$ cat config.mk
export PLATFORM = asap7
export DESIGN_NAME = btn_step_ctrl_flat
export DESIGN_NICKNAME = d
export VERILOG_FILES = /design/src/rtl/btn_step_if.sv /design/src/rtl/btn_step_ctrl.sv /design/src/flat_wrapper.sv
export SDC_FILE = /design/constraint.sdc
export NUM_CORES = 1
export LEC_CHECK = 0
export BUFFER_PORTS_ARGS = -buffer_cell BUFx2_ASAP7_75t_R
export CAP_MARGIN = 20
export CELL_PAD_IN_SITES_DETAIL_PLACEMENT = 1
export CELL_PAD_IN_SITES_GLOBAL_PLACEMENT = 1
export CORE_UTILIZATION = 25
export CORNER = TC
export CTS_BUF_LIST = BUFx8_ASAP7_75t_R BUFx16f_ASAP7_75t_R
export CTS_CLUSTER_DIAMETER = 5
export DETAILED_ROUTE_END_ITERATION = 8
export PLACE_DENSITY_LB_ADDON = 0.1
export REMOVE_ABC_BUFFERS = 1
export SLEW_MARGIN = 10
export SYNTH_ARGS = -nofsm -noshare
export SYNTH_HDL_FRONTEND = slang
export SYNTH_SLANG_ARGS = --single-unit
$ cat constraint.sdc
# times in ps, capacitances in fF
create_clock -name clk -period 230 [get_ports clk]
set_clock_uncertainty 5 [all_clocks]
set_input_delay 46 -clock clk [delete_from_list [all_inputs] [get_ports clk]]
set_output_delay 46 -clock clk [all_outputs]
set_load 5 [all_outputs]
$ cat src/rtl/btn_step_if.sv
// Button/step bus between the pushbutton controller and whatever drives and observes it.
// The slave side is the controller; the master side supplies the button and step controls.
interface btn_step_if #(
  parameter int unsigned WIDTH = 2
);
  logic             btn_raw;
  logic             up;
  logic             clr;
  logic             step;
  logic [WIDTH-1:0] count;
  logic             wrap;
  logic             pressed;

  modport master (
    output btn_raw, up, clr,
    input  step, count, wrap, pressed
  );

  modport slave (
    input  btn_raw, up, clr,
    output step, count, wrap, pressed
  );
endinterface

$ cat src/rtl/btn_step_ctrl.sv
// Debounced push-button step sequencer with auto-repeat.
// Owns the up/down count, so the count advances on clk rather than on the button.
module btn_step_ctrl #(
  parameter int unsigned WIDTH         = 2,
  parameter int unsigned DB_CYCLES     = 4,
  parameter int unsigned REPEAT_DELAY  = 8,
  parameter int unsigned REPEAT_PERIOD = 4
) (
  input logic      clk,
  input logic      rst,
  btn_step_if.slave bus
);

  localparam int unsigned MAX_AB = (DB_CYCLES > REPEAT_DELAY) ? DB_CYCLES : REPEAT_DELAY;
  localparam int unsigned MAX_P  = (MAX_AB > REPEAT_PERIOD) ? MAX_AB : REPEAT_PERIOD;
  localparam int unsigned TW     = (MAX_P > 1) ? $clog2(MAX_P) : 1;

  localparam logic [TW-1:0]    DB_LAST  = TW'(DB_CYCLES - 1);
  localparam logic [TW-1:0]    RD_LAST  = TW'(REPEAT_DELAY - 1);
  localparam logic [TW-1:0]    RP_LAST  = TW'(REPEAT_PERIOD - 1);
  localparam logic [WIDTH-1:0] CNT_MAX  = {WIDTH{1'b1}};

  typedef enum logic [2:0] {
    IDLE,
    PRESS_DB,
    HELD,
    REPEAT,
    REL_DB
  } state_t;

  state_t           state_q, state_d;
  logic [TW-1:0]    timer_q, timer_d;
  logic             sync1_q, s;
  logic             step_c;
  logic             step_q;
  logic [WIDTH-1:0] count_q;
  logic             wrap_q;
  logic             pressed_q;

  // Two-flop synchroniser for the asynchronous button
  always_ff @(posedge clk) begin
    if (rst) begin
      sync1_q <= 1'b0;
      s       <= 1'b0;
    end else begin
      sync1_q <= bus.btn_raw;
      s       <= sync1_q;
    end
  end

  // State and timer registers
  always_ff @(posedge clk) begin
    if (rst) begin
      state_q <= IDLE;
      timer_q <= '0;
    end else begin
      state_q <= state_d;
      timer_q <= timer_d;
    end
  end

  // Next-state, timer and step decision; a release always beats a timer expiry
  always_comb begin
    state_d = state_q;
    timer_d = timer_q + TW'(1);
    step_c  = 1'b0;
    case (state_q)
      IDLE: begin
        timer_d = '0;
        if (s) state_d = PRESS_DB;
      end
      PRESS_DB: begin
        if (!s) begin
          state_d = IDLE;
          timer_d = '0;
        end else if (timer_q == DB_LAST) begin
          state_d = HELD;
          timer_d = '0;
          step_c  = 1'b1;
        end
      end
      HELD: begin
        if (!s) begin
          state_d = REL_DB;
          timer_d = '0;
        end else if (timer_q == RD_LAST) begin
          state_d = REPEAT;
          timer_d = '0;
          step_c  = 1'b1;
        end
      end
      REPEAT: begin
        if (!s) begin
          state_d = REL_DB;
          timer_d = '0;
        end else if (timer_q == RP_LAST) begin
          timer_d = '0;
          step_c  = 1'b1;
        end
      end
      REL_DB: begin
        if (s) begin
          timer_d = '0;
        end else if (timer_q == DB_LAST) begin
          state_d = IDLE;
          timer_d = '0;
        end
      end
      default: begin
        state_d = IDLE;
        timer_d = '0;
      end
    endcase
  end

  // Step pulse, count/wrap update (clr wins over a step) and debounced level
  always_ff @(posedge clk) begin
    if (rst) begin
      step_q    <= 1'b0;
      count_q   <= '0;
      wrap_q    <= 1'b0;
      pressed_q <= 1'b0;
    end else begin
      step_q    <= step_c;
      pressed_q <= (state_d == HELD) || (state_d == REPEAT) || (state_d == REL_DB);
      if (bus.clr) begin
        count_q <= '0;
        wrap_q  <= 1'b0;
      end else if (step_c) begin
        count_q <= bus.up ? count_q + WIDTH'(1) : count_q - WIDTH'(1);
        wrap_q  <= bus.up ? (count_q == CNT_MAX) : (count_q == '0);
      end else begin
        wrap_q  <= 1'b0;
      end
    end
  end

  assign bus.step    = step_q;
  assign bus.count   = count_q;
  assign bus.wrap    = wrap_q;
  assign bus.pressed = pressed_q;

endmodule

$ cat src/flat_wrapper.sv
// flat-port wrapper written by rule: the top's interface ports become plain ports
module btn_step_ctrl_flat 
#(
  parameter int unsigned WIDTH         = 2,
  parameter int unsigned DB_CYCLES     = 4,
  parameter int unsigned REPEAT_DELAY  = 8,
  parameter int unsigned REPEAT_PERIOD = 4
)
  (clk, rst, bus_btn_raw, bus_up, bus_clr, bus_step, bus_count, bus_wrap, bus_pressed);
  btn_step_if #(.WIDTH(WIDTH)) bus_i ();
  input logic clk;
  input logic rst;
  input wire logic [$bits(bus_i.btn_raw)-1:0] bus_btn_raw;
  input wire logic [$bits(bus_i.up)-1:0] bus_up;
  input wire logic [$bits(bus_i.clr)-1:0] bus_clr;
  output wire logic [$bits(bus_i.step)-1:0] bus_step;
  output wire logic [$bits(bus_i.count)-1:0] bus_count;
  output wire logic [$bits(bus_i.wrap)-1:0] bus_wrap;
  output wire logic [$bits(bus_i.pressed)-1:0] bus_pressed;
  assign bus_i.btn_raw = bus_btn_raw;
  assign bus_i.up = bus_up;
  assign bus_i.clr = bus_clr;
  assign bus_step = bus_i.step;
  assign bus_count = bus_i.count;
  assign bus_wrap = bus_i.wrap;
  assign bus_pressed = bus_i.pressed;
  btn_step_ctrl #(.WIDTH(WIDTH), .DB_CYCLES(DB_CYCLES), .REPEAT_DELAY(REPEAT_DELAY), .REPEAT_PERIOD(REPEAT_PERIOD)) u_core (.clk(clk), .rst(rst), .bus(bus_i));
endmodule
[Word-level counts from Yosys, hierarchy flattened]
Cells that the tools add are included.
Storage, ports and cells
  flip-flop bits (word level): 13
  bits of input ports: 5
  output and inout port bits: 5
  word-level logic and storage cells: 51
Operators by class
  add/sub/neg operators: 3
  equality and inequality tests: 10
  muxes and demuxes: 22
  bitwise operators: 1
  reduce and logical (&&, ||, !) cells: 7
Operators by type and width (count)
  $mux W3: 13
  $eq A3 B2 Y1 const B: 5
  $pmux W3 S5: 1
  $eq A3 B3 Y1 const B: 3
  $pmux W3 S3: 1
  $mux W1: 5
  $reduce_or A2 Y1: 2
  $add A3 B1 Y3 const B: 1
  $eq A3 B1 Y1 const B: 1
  $logic_not A3 Y1: 1
  $reduce_or A3 Y1: 1
  $add A2 B1 Y2 const B: 1
  $eq A2 B2 Y1 const B: 1
  $logic_not A2 Y1: 1
  $logic_or A1 B1 Y1: 2
  $mux W2: 1
  $pmux W1 S2: 1
  $sub A2 B1 Y2 const B: 1
  $not A1 Y1: 1

[Logic depth before layout (Yosys ltp)]
Gate-level depths: netlist of the first run.
  word-level depth: 7
  gate-level depth with buffers: 6
  gate-level depth less buffers: 5

[Least setup slack after synthesis of the first run]
No wires, ideal clock.
  kind: reg-to-reg
  start point: register u_core.state_q[0]
  end point: register u_core.count_q[1] (netlist: u_core.bus.count[1])
  library setup time: 17.5 ps
  data arrival time: 202.5 ps
  required time: 207.5 ps
  setup slack: 5.0 ps
  cell stages (with the launch flop): 6
  path buffers: 0
  clock period less this slack: 225.0 ps
  cells stage by stage: DFFHQNx1 > INVx1 > OA31x2 > OA211x2 > AND3x1 > OA21x2
Between the ends
  word-level cells in the longest chain between the ends: 3
  elaborated cells between the ends (all ways): 5
  classes of those cells: 3 x eq/ne; 1 x mux; 1 x reduce/logical
Ends and longest elaborated chain
  start, declared: RTL line btn_step_ctrl.sv:31  | state_t state_q, state_d;
  start signal, assigned: RTL line btn_step_ctrl.sv:57  | state_q <= state_d;
  $eq A3 B1 Y1 or $eq A3 B2 Y1 (tied branches): RTL line btn_step_ctrl.sv:67  | case (state_q)
  $reduce_or A2 Y1 (no line)
  $pmux W1 S2 (*): RTL line btn_step_ctrl.sv:67
  end signal, assigned: RTL line btn_step_ctrl.sv:130  | count_q <= bus.up ? count_q + WIDTH'(1) : count_q - WIDTH'(1);
  end, declared: RTL line btn_step_ctrl.sv:36  | logic [WIDTH-1:0] count_q;
Mark *: on every way between the ends. The rest lies on a longest branch, timed or not.
A chain may end at the register's enable or synchronous reset.

[Worst setup path in the final report of the first run]
  start point: register u_core.state_q[1]
  end point: register u_core.count_q[1] (netlist: u_core.bus.count[1])
Same word-level chain as after synthesis.

==> flow_summary.yaml, run 1 <==
run_status:
  run_status: "finished clean"
critical_path:
  reg2reg_depth: 5
  crit_path_end_kind: "flop"
  worst-r2r-setup-slack_ps: 9
  cp_max_fo: 5
  start_kind: "flop"
  cp.arrival_ps: 248
  crit_type: "flop to flop"
  r2r_start: "u_core.state_q[1]$_SDFF_PP0_"
  r2r_end: "u_core.bus.count[1]$_SDFFE_PP0P_"
  crit_required_ps: 257
clock_tree:
  cts_tree: "built"
  ctsHoldBuffers: 0
  cts_resized: 0
  cts.sinks: 13
  clock_path_buffers: 2
  cts_buffers: 3
  cts-htree-levels: 1
  cts_setup_buffers: 0
  clock_latency_ps: 43
  path_clk_slew_ps: 13
  clock-root-buffer: "BUFx8"
yosys:
  netlist-cell-type-count: 22
  yosysSeqAreaShare_pct: 42.3
  ys_seq_elements: 13
  ys_warn_count: 1
  mappedNetlistArea_um2: 8.95
  synth-main-ff-cell: "DFFHQNx1"
  async_reset_ff_share_pct: 0
  synthCells: 68
  postSynthAreaPerCell_um2: 0.132
finish:
  syn_to_final_growth_pct: 32.7
  final_layout_size_suffix_gt1_share_pct: 41.4
  antenna_cells: 0
  finalCoreUtilization_pct: 35.3
  stdcell_count: 129
  nets: 93
  finalInstanceArea_um2: 11.9
floorplanning:
  die_w_um: 7.98
  coreArea_um2: 33.7
  placementRows: 21
  die-area_um2: 63.7
  die_h_um: 7.98
  start_util_pct: 26.6
  io_pins: 10
global_routing:
  grt_pass1_wl_um: 269
  grt_pass1_vias: 633
  grt_max_degree: 8
  grt.overflow.total: 0
  globalRouteTotalUtil_pct: 3.34
sta:
  tightest_slew_ps: 47.7
  max_slew_margin_pct: 85.1
  rsz0062_at_grt: "no"
  setup_viol_count_final: 0
  hold_violations: 0
  fin_crit_sh_pct: 96.0
  tns_ps: 0
  timing.fmax_ghz: 4.53
  finalCriticalPeriod_ps: 221
  slew_viol_final: 0
route:
  routed_via_density: 4.75
  dr_total_vias: 613
  drc_errors: 0
  wl_per_cell_um: 1.23
  final_antenna_net_count: 0
  drt_iter0_markers: 0
  drt_pre_antenna_iters: 1
  drt-total-wl_um: 159
hold_path:
  worstHoldPathCells: 2
  min-delay-path-class: "input pin to flop"
  hold_end: "u_core.state_q[2]$_SDFF_PP0_"
  worstHoldStart: "rst"
placed_design:
  dpl.cell_count: 124
  numPortBuffers: 9
  place_area_um2: 11.2
  gp_congestion: 0.458
  dp_hpwl_um: 119
power_and_ir_drop:
  power_leakage_nw: 11.4
  p_per_area_nw_per_um2: 12000
  ir_drop_mv: 3.28
flow_run:
  drv_cap: 0
==> power breakdown <==
| group | internal, mW | switching (mW) | leakage [nW] |
|---|---|---|---|
| sequential | 0.0680 | 0.000483 | 2.86 |
| combinational | 0.00275 | 0.00288 | 7.75 |
| clock | 0.0450 | 0.0238 | 0.742 |
| total | 0.116 | 0.0271 | 11.4 |
==> cells in the final DEF (no fill, tap or decap) <==
cell type  instances
INVx1             13
DFFHQNx1          13
BUFx2              9
BUFx3              8
AND2x2             6
NOR2x1             5
AND3x1             5
OA21x2             4
OR3x1              3
AOI21x1            3
BUFx8              3
AND4x1             2
OA211x2            2
XOR2x2             2
OA31x2             1
NAND2x1            1
XNOR2x1            1
AND4x2             1
OR4x1              1
AND5x1             1
AO21x1             1
AOI211x1           1
NOR3x1             1
==> layout make-up <==
| type | count | area (µm²) |
|---|---|---|
| Tap cell | 42 | 1.22 |
| Sequential cell | 13 | 3.79 |
| Fill cell | 201 | 21.8 |
| Timing Repair Buffer | 17 | 1.36 |
| Clock buffer | 3 | 0.525 |
| Inverter | 12 | 0.525 |
| Multi-Input combinational cell | 41 | 4.42 |
| Clock inverter | 1 | 0.0437 |
==> cells in the mapped netlist, types with 2 or more instances <==
cell type	n	area [µm²]
XOR2x2	2	0.321
NOR2x1	5	0.437
OA211x2	2	0.233
OR3x1	3	0.262
DFFHQNx1	13	3.79
AND4x1	2	0.204
AND2x2	6	0.525
AND3x1	5	0.437
INVx1	12	0.525
AOI21x1	3	0.350
OA21x2	4	0.408
==> routing by layer <==
metal  up-vias  wire [µm]  track usage [%]
M1         262          -                -
M2         322         72             6.86
M6           0          0                0
M3          21         74             6.34
M5           0          5             1.13
M4           8          7             2.09
M7           -          0                0
==> worst max-delay path, stage by stage (launching register included) <==
cell	delay, ps
DFFHQNx1	64
NAND2x1	24
AND3x1	30
OA211x2	37
AND3x1	27
OA21x2	21
==> per-stage QoR <==
stage	total power [mW]	worst slack (ps)	hold slack, ps
detailed placement	0.0760	5.07	44.5
global placement	0.0761	8.23	45.6
floorplan	0.0730	-1.72	35.7
CTS	0.144	6.45	18.0
global route	0.146	0.228	18.2
finish	0.143	9.14	17.8
==> cell families (layout without fill, tap and decap cells) <==
kind of cell | after synthesis | after routing | synth area share, %
XOR/XNOR | 3 | 3 | 5.54
flip-flops | 13 | 13 | 42.3
buffers and inverters | 14 | 33 | 8.31
AO/OA/AOI/OAI | 12 | 12 | 16.4
AND/OR/NAND/NOR | 26 | 26 | 27.4
==> registers in the layout (all words and copies together) (netlist names) <==
| register | count |
|---|---|
| u_core.state_q | 3 |
| u_core.timer_q | 3 |
| u_core.bus.count | 2 |
| u_core.bus.pressed | 1 |
| u_core.bus.step | 1 |
| u_core.bus.wrap | 1 |
| u_core.s | 1 |
| u_core.sync1_q | 1 |
==> how the worst max path moves through the flow <==
stage,startpoint,to,slack (ps),cells past startpoint
after floorplan,u_core.state_q[1]$_SDFF_PP0_,u_core.bus.count[1]$_SDFFE_PP0P_,-2,5
after global placement,u_core.state_q[0]$_SDFF_PP0_,u_core.bus.count[1]$_SDFFE_PP0P_,8,5
after detailed placement,u_core.state_q[1]$_SDFF_PP0_,u_core.bus.count[1]$_SDFFE_PP0P_,5,5
after CTS,u_core.state_q[1]$_SDFF_PP0_,u_core.bus.count[1]$_SDFFE_PP0P_,6,5
after global routing,u_core.state_q[1]$_SDFF_PP0_,u_core.bus.count[1]$_SDFFE_PP0P_,0.2,5
final,u_core.state_q[1]$_SDFF_PP0_,u_core.bus.count[1]$_SDFFE_PP0P_,9,5
No activity file was read; power rests on OpenSTA's default activity.
==> run 2: changes to the inputs <==
--- a/config.mk
+++ b/config.mk
@@ -14,6 +14,7 @@
 export CTS_BUF_LIST = BUFx8_ASAP7_75t_R BUFx16f_ASAP7_75t_R
 export CTS_CLUSTER_DIAMETER = 5
 export DETAILED_ROUTE_END_ITERATION = 8
+export MAX_ROUTING_LAYER = M5
 export PLACE_DENSITY_LB_ADDON = 0.1
 export REMOVE_ABC_BUFFERS = 1
 export SLEW_MARGIN = 10
==> run 2 against run 1 <==
  * Utilization is 0.26 points lower
  * Worst hold slack worse by 0.66 ps
  * Critical path depth unchanged
  * Total power increased by 0.58%
  * Cell count is 0.78% lower
  * Register-to-register slack got worse by 5 ps
  * Sequential share of layout area grew 0.24 points
  * Sequential power hardly changed
  * Clock power is 1% higher
  * Cell area shrank 0.74%
  * Non-clock buffer count is 1 lower
  * Via count decreased by 3.1%
  * Critical endpoint unchanged
  * Highest routed layer unchanged
==> flow_summary.yaml, run 2 (synthesis results as in run 1) <==
global_routing:
  grt_max_degree: 8
  grt_pass1_wl_um: 261
  grt.overflow.total: 0
  globalRouteTotalUtil_pct: 4.19
  grt_pass1_vias: 582
critical_path:
  start_kind: "flop"
  cp.arrival_ps: 253
  crit_chain: "INVx1, OA31x2, OA211x2, AND3x1, OA21x2"
  worst-r2r-setup-slack_ps: 4
  crit_type: "flop to flop"
  cp_max_fo: 6
  crit_required_ps: 257
  max_stage_delay_ps: 68
  r2r_start: "u_core.state_q[0]$_SDFF_PP0_"
  crit_buf_inv: 1
  r2r_end: "u_core.bus.count[1]$_SDFFE_PP0P_"
  slowest_stage: "DFFHQNx1"
  crit_family: "compound AO/OA/AOI/OAI gates"
  startpoint: "u_core.state_q[0]$_SDFF_PP0_"
  crit_path_end_kind: "flop"
  reg2reg_depth: 5
sta:
  hold_violations: 0
  rsz0062_at_grt: "yes"
  tns_ps: 0
  timing.fmax_ghz: 4.43
  tightest_slew_ps: 51.4
  setup_viol_count_final: 0
  fin_crit_sh_pct: 98.1
  setup_ws_ps: 4.36
  slew_viol_final: 0
  finalCriticalPeriod_ps: 226
  max_slew_margin_pct: 83.9
finish:
  register_area_um2: 3.79
  antenna_cells: 0
  final_layout_size_suffix_gt1_share_pct: 40.7
  layout_common_cells: "INVx1, DFFHQNx1, BUFx2, BUFx3, AND2x2"
  syn_to_final_growth_pct: 31.8
  nets: 92
  fillerInstances: 208
  finalCoreUtilization_pct: 35.0
  multi_input_area_um2: 4.42
  finalInstanceArea_um2: 11.8
route:
  routed_via_density: 4.64
  dr_total_vias: 594
  routed.top_layer: "M5"
  wl_m4_um: 9
  wl_m3_um: 68
  final_antenna_net_count: 0
  drc_errors: 0
  wl_per_cell_um: 1.17
  drt_pre_antenna_iters: 2
  wirelength_m2_um: 68
  drt_iter0_markers: 15
  drt-total-wl_um: 150
placed_design:
  place_ws_ps: 2.85
  gp_congestion: 0.488
  dp_hpwl_um: 120
  numPortBuffers: 9
  place_area_um2: 11.1
clock_tree:
  clock-root-buffer: "BUFx8"
  cts-htree-levels: 1
  cts_buffers: 3
  clock_latency_ps: 43
  cts.sinks: 13
  cts_resized: 0
  cts_tree: "built"
  path_clk_slew_ps: 13
  clock_path_buffers: 2
hold_path:
  worstHoldStart: "bus_btn_raw"
  worstHoldPathCells: 2
  hold_end: "u_core.sync1_q$_SDFF_PP0_"
  min-delay-path-class: "input pin to flop"
power_and_ir_drop:
  ir_drop_mv: 3.01
  p_per_area_nw_per_um2: 12200
  power_leakage_nw: 11.1
  p_total_uw: 144
run_status:
  run_status: "finished clean"
floorplanning:
  die-area_um2: 63.7
  coreArea_um2: 33.7
  io_pins: 10
  start_util_pct: 26.6
  die_w_um: 7.98
  die_h_um: 7.98
  placementRows: 21
flow_run:
  drv_cap: 0
==> run 2: cell types whose count changed in the layout (fill, tap and decap cells not counted), sizes merged <==
cell	before	now
BUF	20	19
==> run 2: cell type report <==
class,count,area share [%]
inverter,12,4.45
clock inverter,1,0.371
multi-input combinational,41,37.5
timing repair buffer,16,10.8
tap,42,10.4
sequential,13,32.1
clock buffer,3,4.45
==> run 2: stage by stage <==
step	cells	hold slack [ps]
finish	128	17.2
global route	128	16.7
CTS	127	17.3
detailed placement	123	45.8
global placement	123	45.6
floorplan	66	35.7
==> run 2: worst max-delay path by stage <==
| stage | endpoint | slack (ps) | cells past startpoint |
|---|---|---|---|
| after floorplan | u_core.bus.count[1]$_SDFFE_PP0P_ | -2 | 5 |
| after CTS | u_core.bus.count[1]$_SDFFE_PP0P_ | 5 | 5 |
| final | u_core.bus.count[1]$_SDFFE_PP0P_ | 4 | 5 |
| after global placement | u_core.bus.count[1]$_SDFFE_PP0P_ | 4 | 5 |
| after global routing | u_core.bus.count[1]$_SDFFE_PP0P_ | -3 | 5 |
| after detailed placement | u_core.bus.count[1]$_SDFFE_PP0P_ | 3 | 5 |
==> run 2: report_power, final <==
part,total [mW],leakage [nW],internal (mW),switching (mW)
sequential,0.0685,2.86,0.0680,0.000504
combinational,0.00558,7.53,0.00276,0.00282
clock,0.0696,0.742,0.0450,0.0246
==> run 2: timing repair <==
item | in CTS | in global routing
hold buffers | 0 | 0
setup buffers | 0 | 1
setup endpoints to repair | 0 | 2
==> run 2: routing by layer <==
layer	vias to the layer above	global-route usage (%)
M7	-	-
M6	0	-
M5	0	0.797
M4	8	2.09
M3	19	5.80
M2	307	7.08
M1	260	-
==> run 2: worst register-to-register path, stage delays in order, from the launching register on <==
cell and delay [ps]:
DFFHQNx1 68, INVx1 24, OA31x2 33, OA211x2 35, AND3x1 28, OA21x2 22
==> run 3: changes to the inputs <==
==> constraint.sdc (replaced) <==
# times in ps, capacitances in fF
create_clock -name clk -period 205 [get_ports clk]
set_clock_uncertainty 5 [all_clocks]
set_input_delay 41 -clock clk [delete_from_list [all_inputs] [get_ports clk]]
set_output_delay 41 -clock clk [all_outputs]
set_load 5 [all_outputs]
==> run 3 against run 2 <==
  * The run now ends with setup timing unresolved
  * Cell area up 7.4%
  * Sequential power up 12%
  * Worst setup slack worse by 18 ps
  * Worst hold slack worse by 5.1 ps
  * First-iteration DRC count down 40%
  * Routed wire length up 8.7%
  * Global-route usage up 0.29 points
  * Non-clock buffer count up 10
  * Die area unchanged
  * Critical path depth unchanged
  * Maximum frequency up 3.3%
  * Via count up 6.2%
  * Largest power group unchanged
==> flow_summary.yaml, run 3 (synthesis results as in run 1) <==
run_status:
  run_status: "complete, but fails checks"
  violations: "setup timing"
hold_path:
  hold_end: "u_core.sync1_q$_SDFF_PP0_"
  worstHoldStart: "bus_btn_raw"
  worstHoldPathCells: 2
  min-delay-path-class: "input pin to flop"
critical_path:
  max_stage_delay_ps: 65
  r2r_start: "u_core.state_q[0]$_SDFF_PP0_"
  crit_path_end_kind: "flop"
  start_kind: "flop"
  r2r_end: "u_core.bus.count[1]$_SDFFE_PP0P_"
  cp_max_fo: 5
  cp.arrival_ps: 245
  worst-r2r-setup-slack_ps: -13
  crit_family: "compound AO/OA/AOI/OAI gates"
  reg2reg_depth: 5
  crit_chain: "INVx1, OA31x2, OA211x2, AND3x1, OA21x2"
  crit_buf_inv: 1
  crit_type: "flop to flop"
  crit_required_ps: 232
  slowest_stage: "DFFHQNx1"
power_and_ir_drop:
  p_per_area_nw_per_um2: 12700
  power_leakage_nw: 13.1
  p_total_uw: 161
  ir_drop_mv: 3.08
placed_design:
  dp_hpwl_um: 126
  place_area_um2: 11.7
  numPortBuffers: 9
  gp_congestion: 0.492
clock_tree:
  clock_path_buffers: 2
  cts-htree-levels: 1
  cts_tree: "built"
  clock-root-buffer: "BUFx8"
  clock_latency_ps: 43
  cts.sinks: 13
  cts_buffers: 3
  path_clk_slew_ps: 13
  cts_resized: 0
floorplanning:
  die_w_um: 7.98
  die-area_um2: 63.7
  die_h_um: 7.98
  start_util_pct: 26.6
  coreArea_um2: 33.7
  placementRows: 21
  io_pins: 10
sta:
  rsz0062_at_grt: "yes"
  fin_crit_sh_pct: 107
  finalCriticalPeriod_ps: 218
  setup_ws_ps: -13.4
  hold_violations: 0
  tightest_slew_ps: 45.7
  max_slew_margin_pct: 85.7
  timing.hold.ws_ps: 12.1
  setup_viol_count_final: 4
  slew_viol_final: 0
  timing.fmax_ghz: 4.58
finish:
  antenna_cells: 0
  layout_common_cells: "BUFx3, INVx1, DFFHQNx1, BUFx2, AND2x2"
  nets: 102
  fillerInstances: 207
  finalCoreUtilization_pct: 37.6
  syn_to_final_growth_pct: 41.5
  finalInstanceArea_um2: 12.7
  mostFrequentLayoutCell: "BUFx3"
  final_layout_size_suffix_gt1_share_pct: 46.9
route:
  drt_pre_antenna_iters: 2
  wl_m3_um: 74
  drt-total-wl_um: 163
  drc_errors: 0
  drt_iter0_markers: 9
  final_antenna_net_count: 0
  wl_per_cell_um: 1.18
  dr_total_vias: 631
  wirelength_m2_um: 72
  routed_via_density: 4.57
  wl_m4_um: 11
global_routing:
  grt_pass1_wl_um: 273
  grt_max_degree: 8
  globalRouteTotalUtil_pct: 4.48
  grt_pass1_vias: 631
  grt.overflow.total: 0
flow_run:
  drv_cap: 0
-- run 3: what timing repair did --
action | 4_1_cts | 5_1_grt
setup buffers | 3 | 2
endpoints found under the hold margin | 0 | 0
hold buffers | 0 | 0
setup endpoints to repair | 5 | 5
pin swaps | 5 | 2
cloned | 0 | 0
-- run 3: worst max-delay path by stage --
stage	startpoint	endpoint	slack, ps	cells after the start
6_report	u_core.state_q[0]$_SDFF_PP0_	u_core.bus.count[1]$_SDFFE_PP0P_	-13	5
2_1_floorplan	u_core.state_q[1]$_SDFF_PP0_	u_core.bus.count[1]$_SDFFE_PP0P_	-27	5
3_3_place_gp	u_core.state_q[0]$_SDFF_PP0_	u_core.bus.count[1]$_SDFFE_PP0P_	-17	5
4_1_cts	u_core.state_q[1]$_SDFF_PP0_	u_core.bus.count[1]$_SDFFE_PP0P_	-13	5
3_5_place_dp	u_core.state_q[0]$_SDFF_PP0_	u_core.bus.count[1]$_SDFFE_PP0P_	-19	5
5_1_grt	u_core.state_q[1]$_SDFF_PP0_	u_core.bus.count[1]$_SDFFE_PP0P_	-23	5
-- run 3: final cells by class --
| cell class | count | area (µm²) | area share, % |
|---|---|---|---|
| Timing Repair Buffer | 26 | 2.14 | 16.9 |
| Clock inverter | 1 | 0.0437 | 0.345 |
| Sequential cell | 13 | 3.79 | 29.9 |
| Inverter | 12 | 0.525 | 4.14 |
| Tap cell | 42 | 1.22 | 9.67 |
| Clock buffer | 3 | 0.525 | 4.14 |
| Multi-Input combinational cell | 41 | 4.42 | 34.9 |
-- run 3: metal layers --
| metal | vias up | share of wire [%] | track usage, % |
|---|---|---|---|
| M4 | 6 | 6.7 | 2.22 |
| M1 | 279 | - | - |
| M2 | 323 | 44 | 7.39 |
| M3 | 23 | 45 | 6.29 |
| M7 | - | 0 | - |
| M5 | 0 | 3.1 | 0.996 |
| M6 | 0 | 0 | - |
-- run 3: worst reg2reg max path, stage by stage, from the launching register on --
cell	delay (ps)
DFFHQNx1	65
INVx1	24
OA31x2	30
OA211x2	35
AND3x1	27
OA21x2	21
-- run 3: stage by stage --
| step | TNS, ps | std cells | worst slack, ps |
|---|---|---|---|
| 5_1_grt | -65.7 | 138 | -23.3 |
| 6_report | -33.2 | 138 | -13.4 |
| 2_1_floorplan | -68.6 | 66 | -26.7 |
| 3_3_place_gp | -42.2 | 129 | -17.3 |
| 3_5_place_dp | -45.7 | 129 | -19.4 |
| 4_1_cts | -29.0 | 136 | -13.1 |
-- run 3: where the power goes --
part / internal [mW] / total, mW / switching [mW]
clock: 0.0505 / 0.0774 / 0.0269
sequential: 0.0763 / 0.0769 / 0.000525
combinational: 0.00355 / 0.00692 / 0.00336
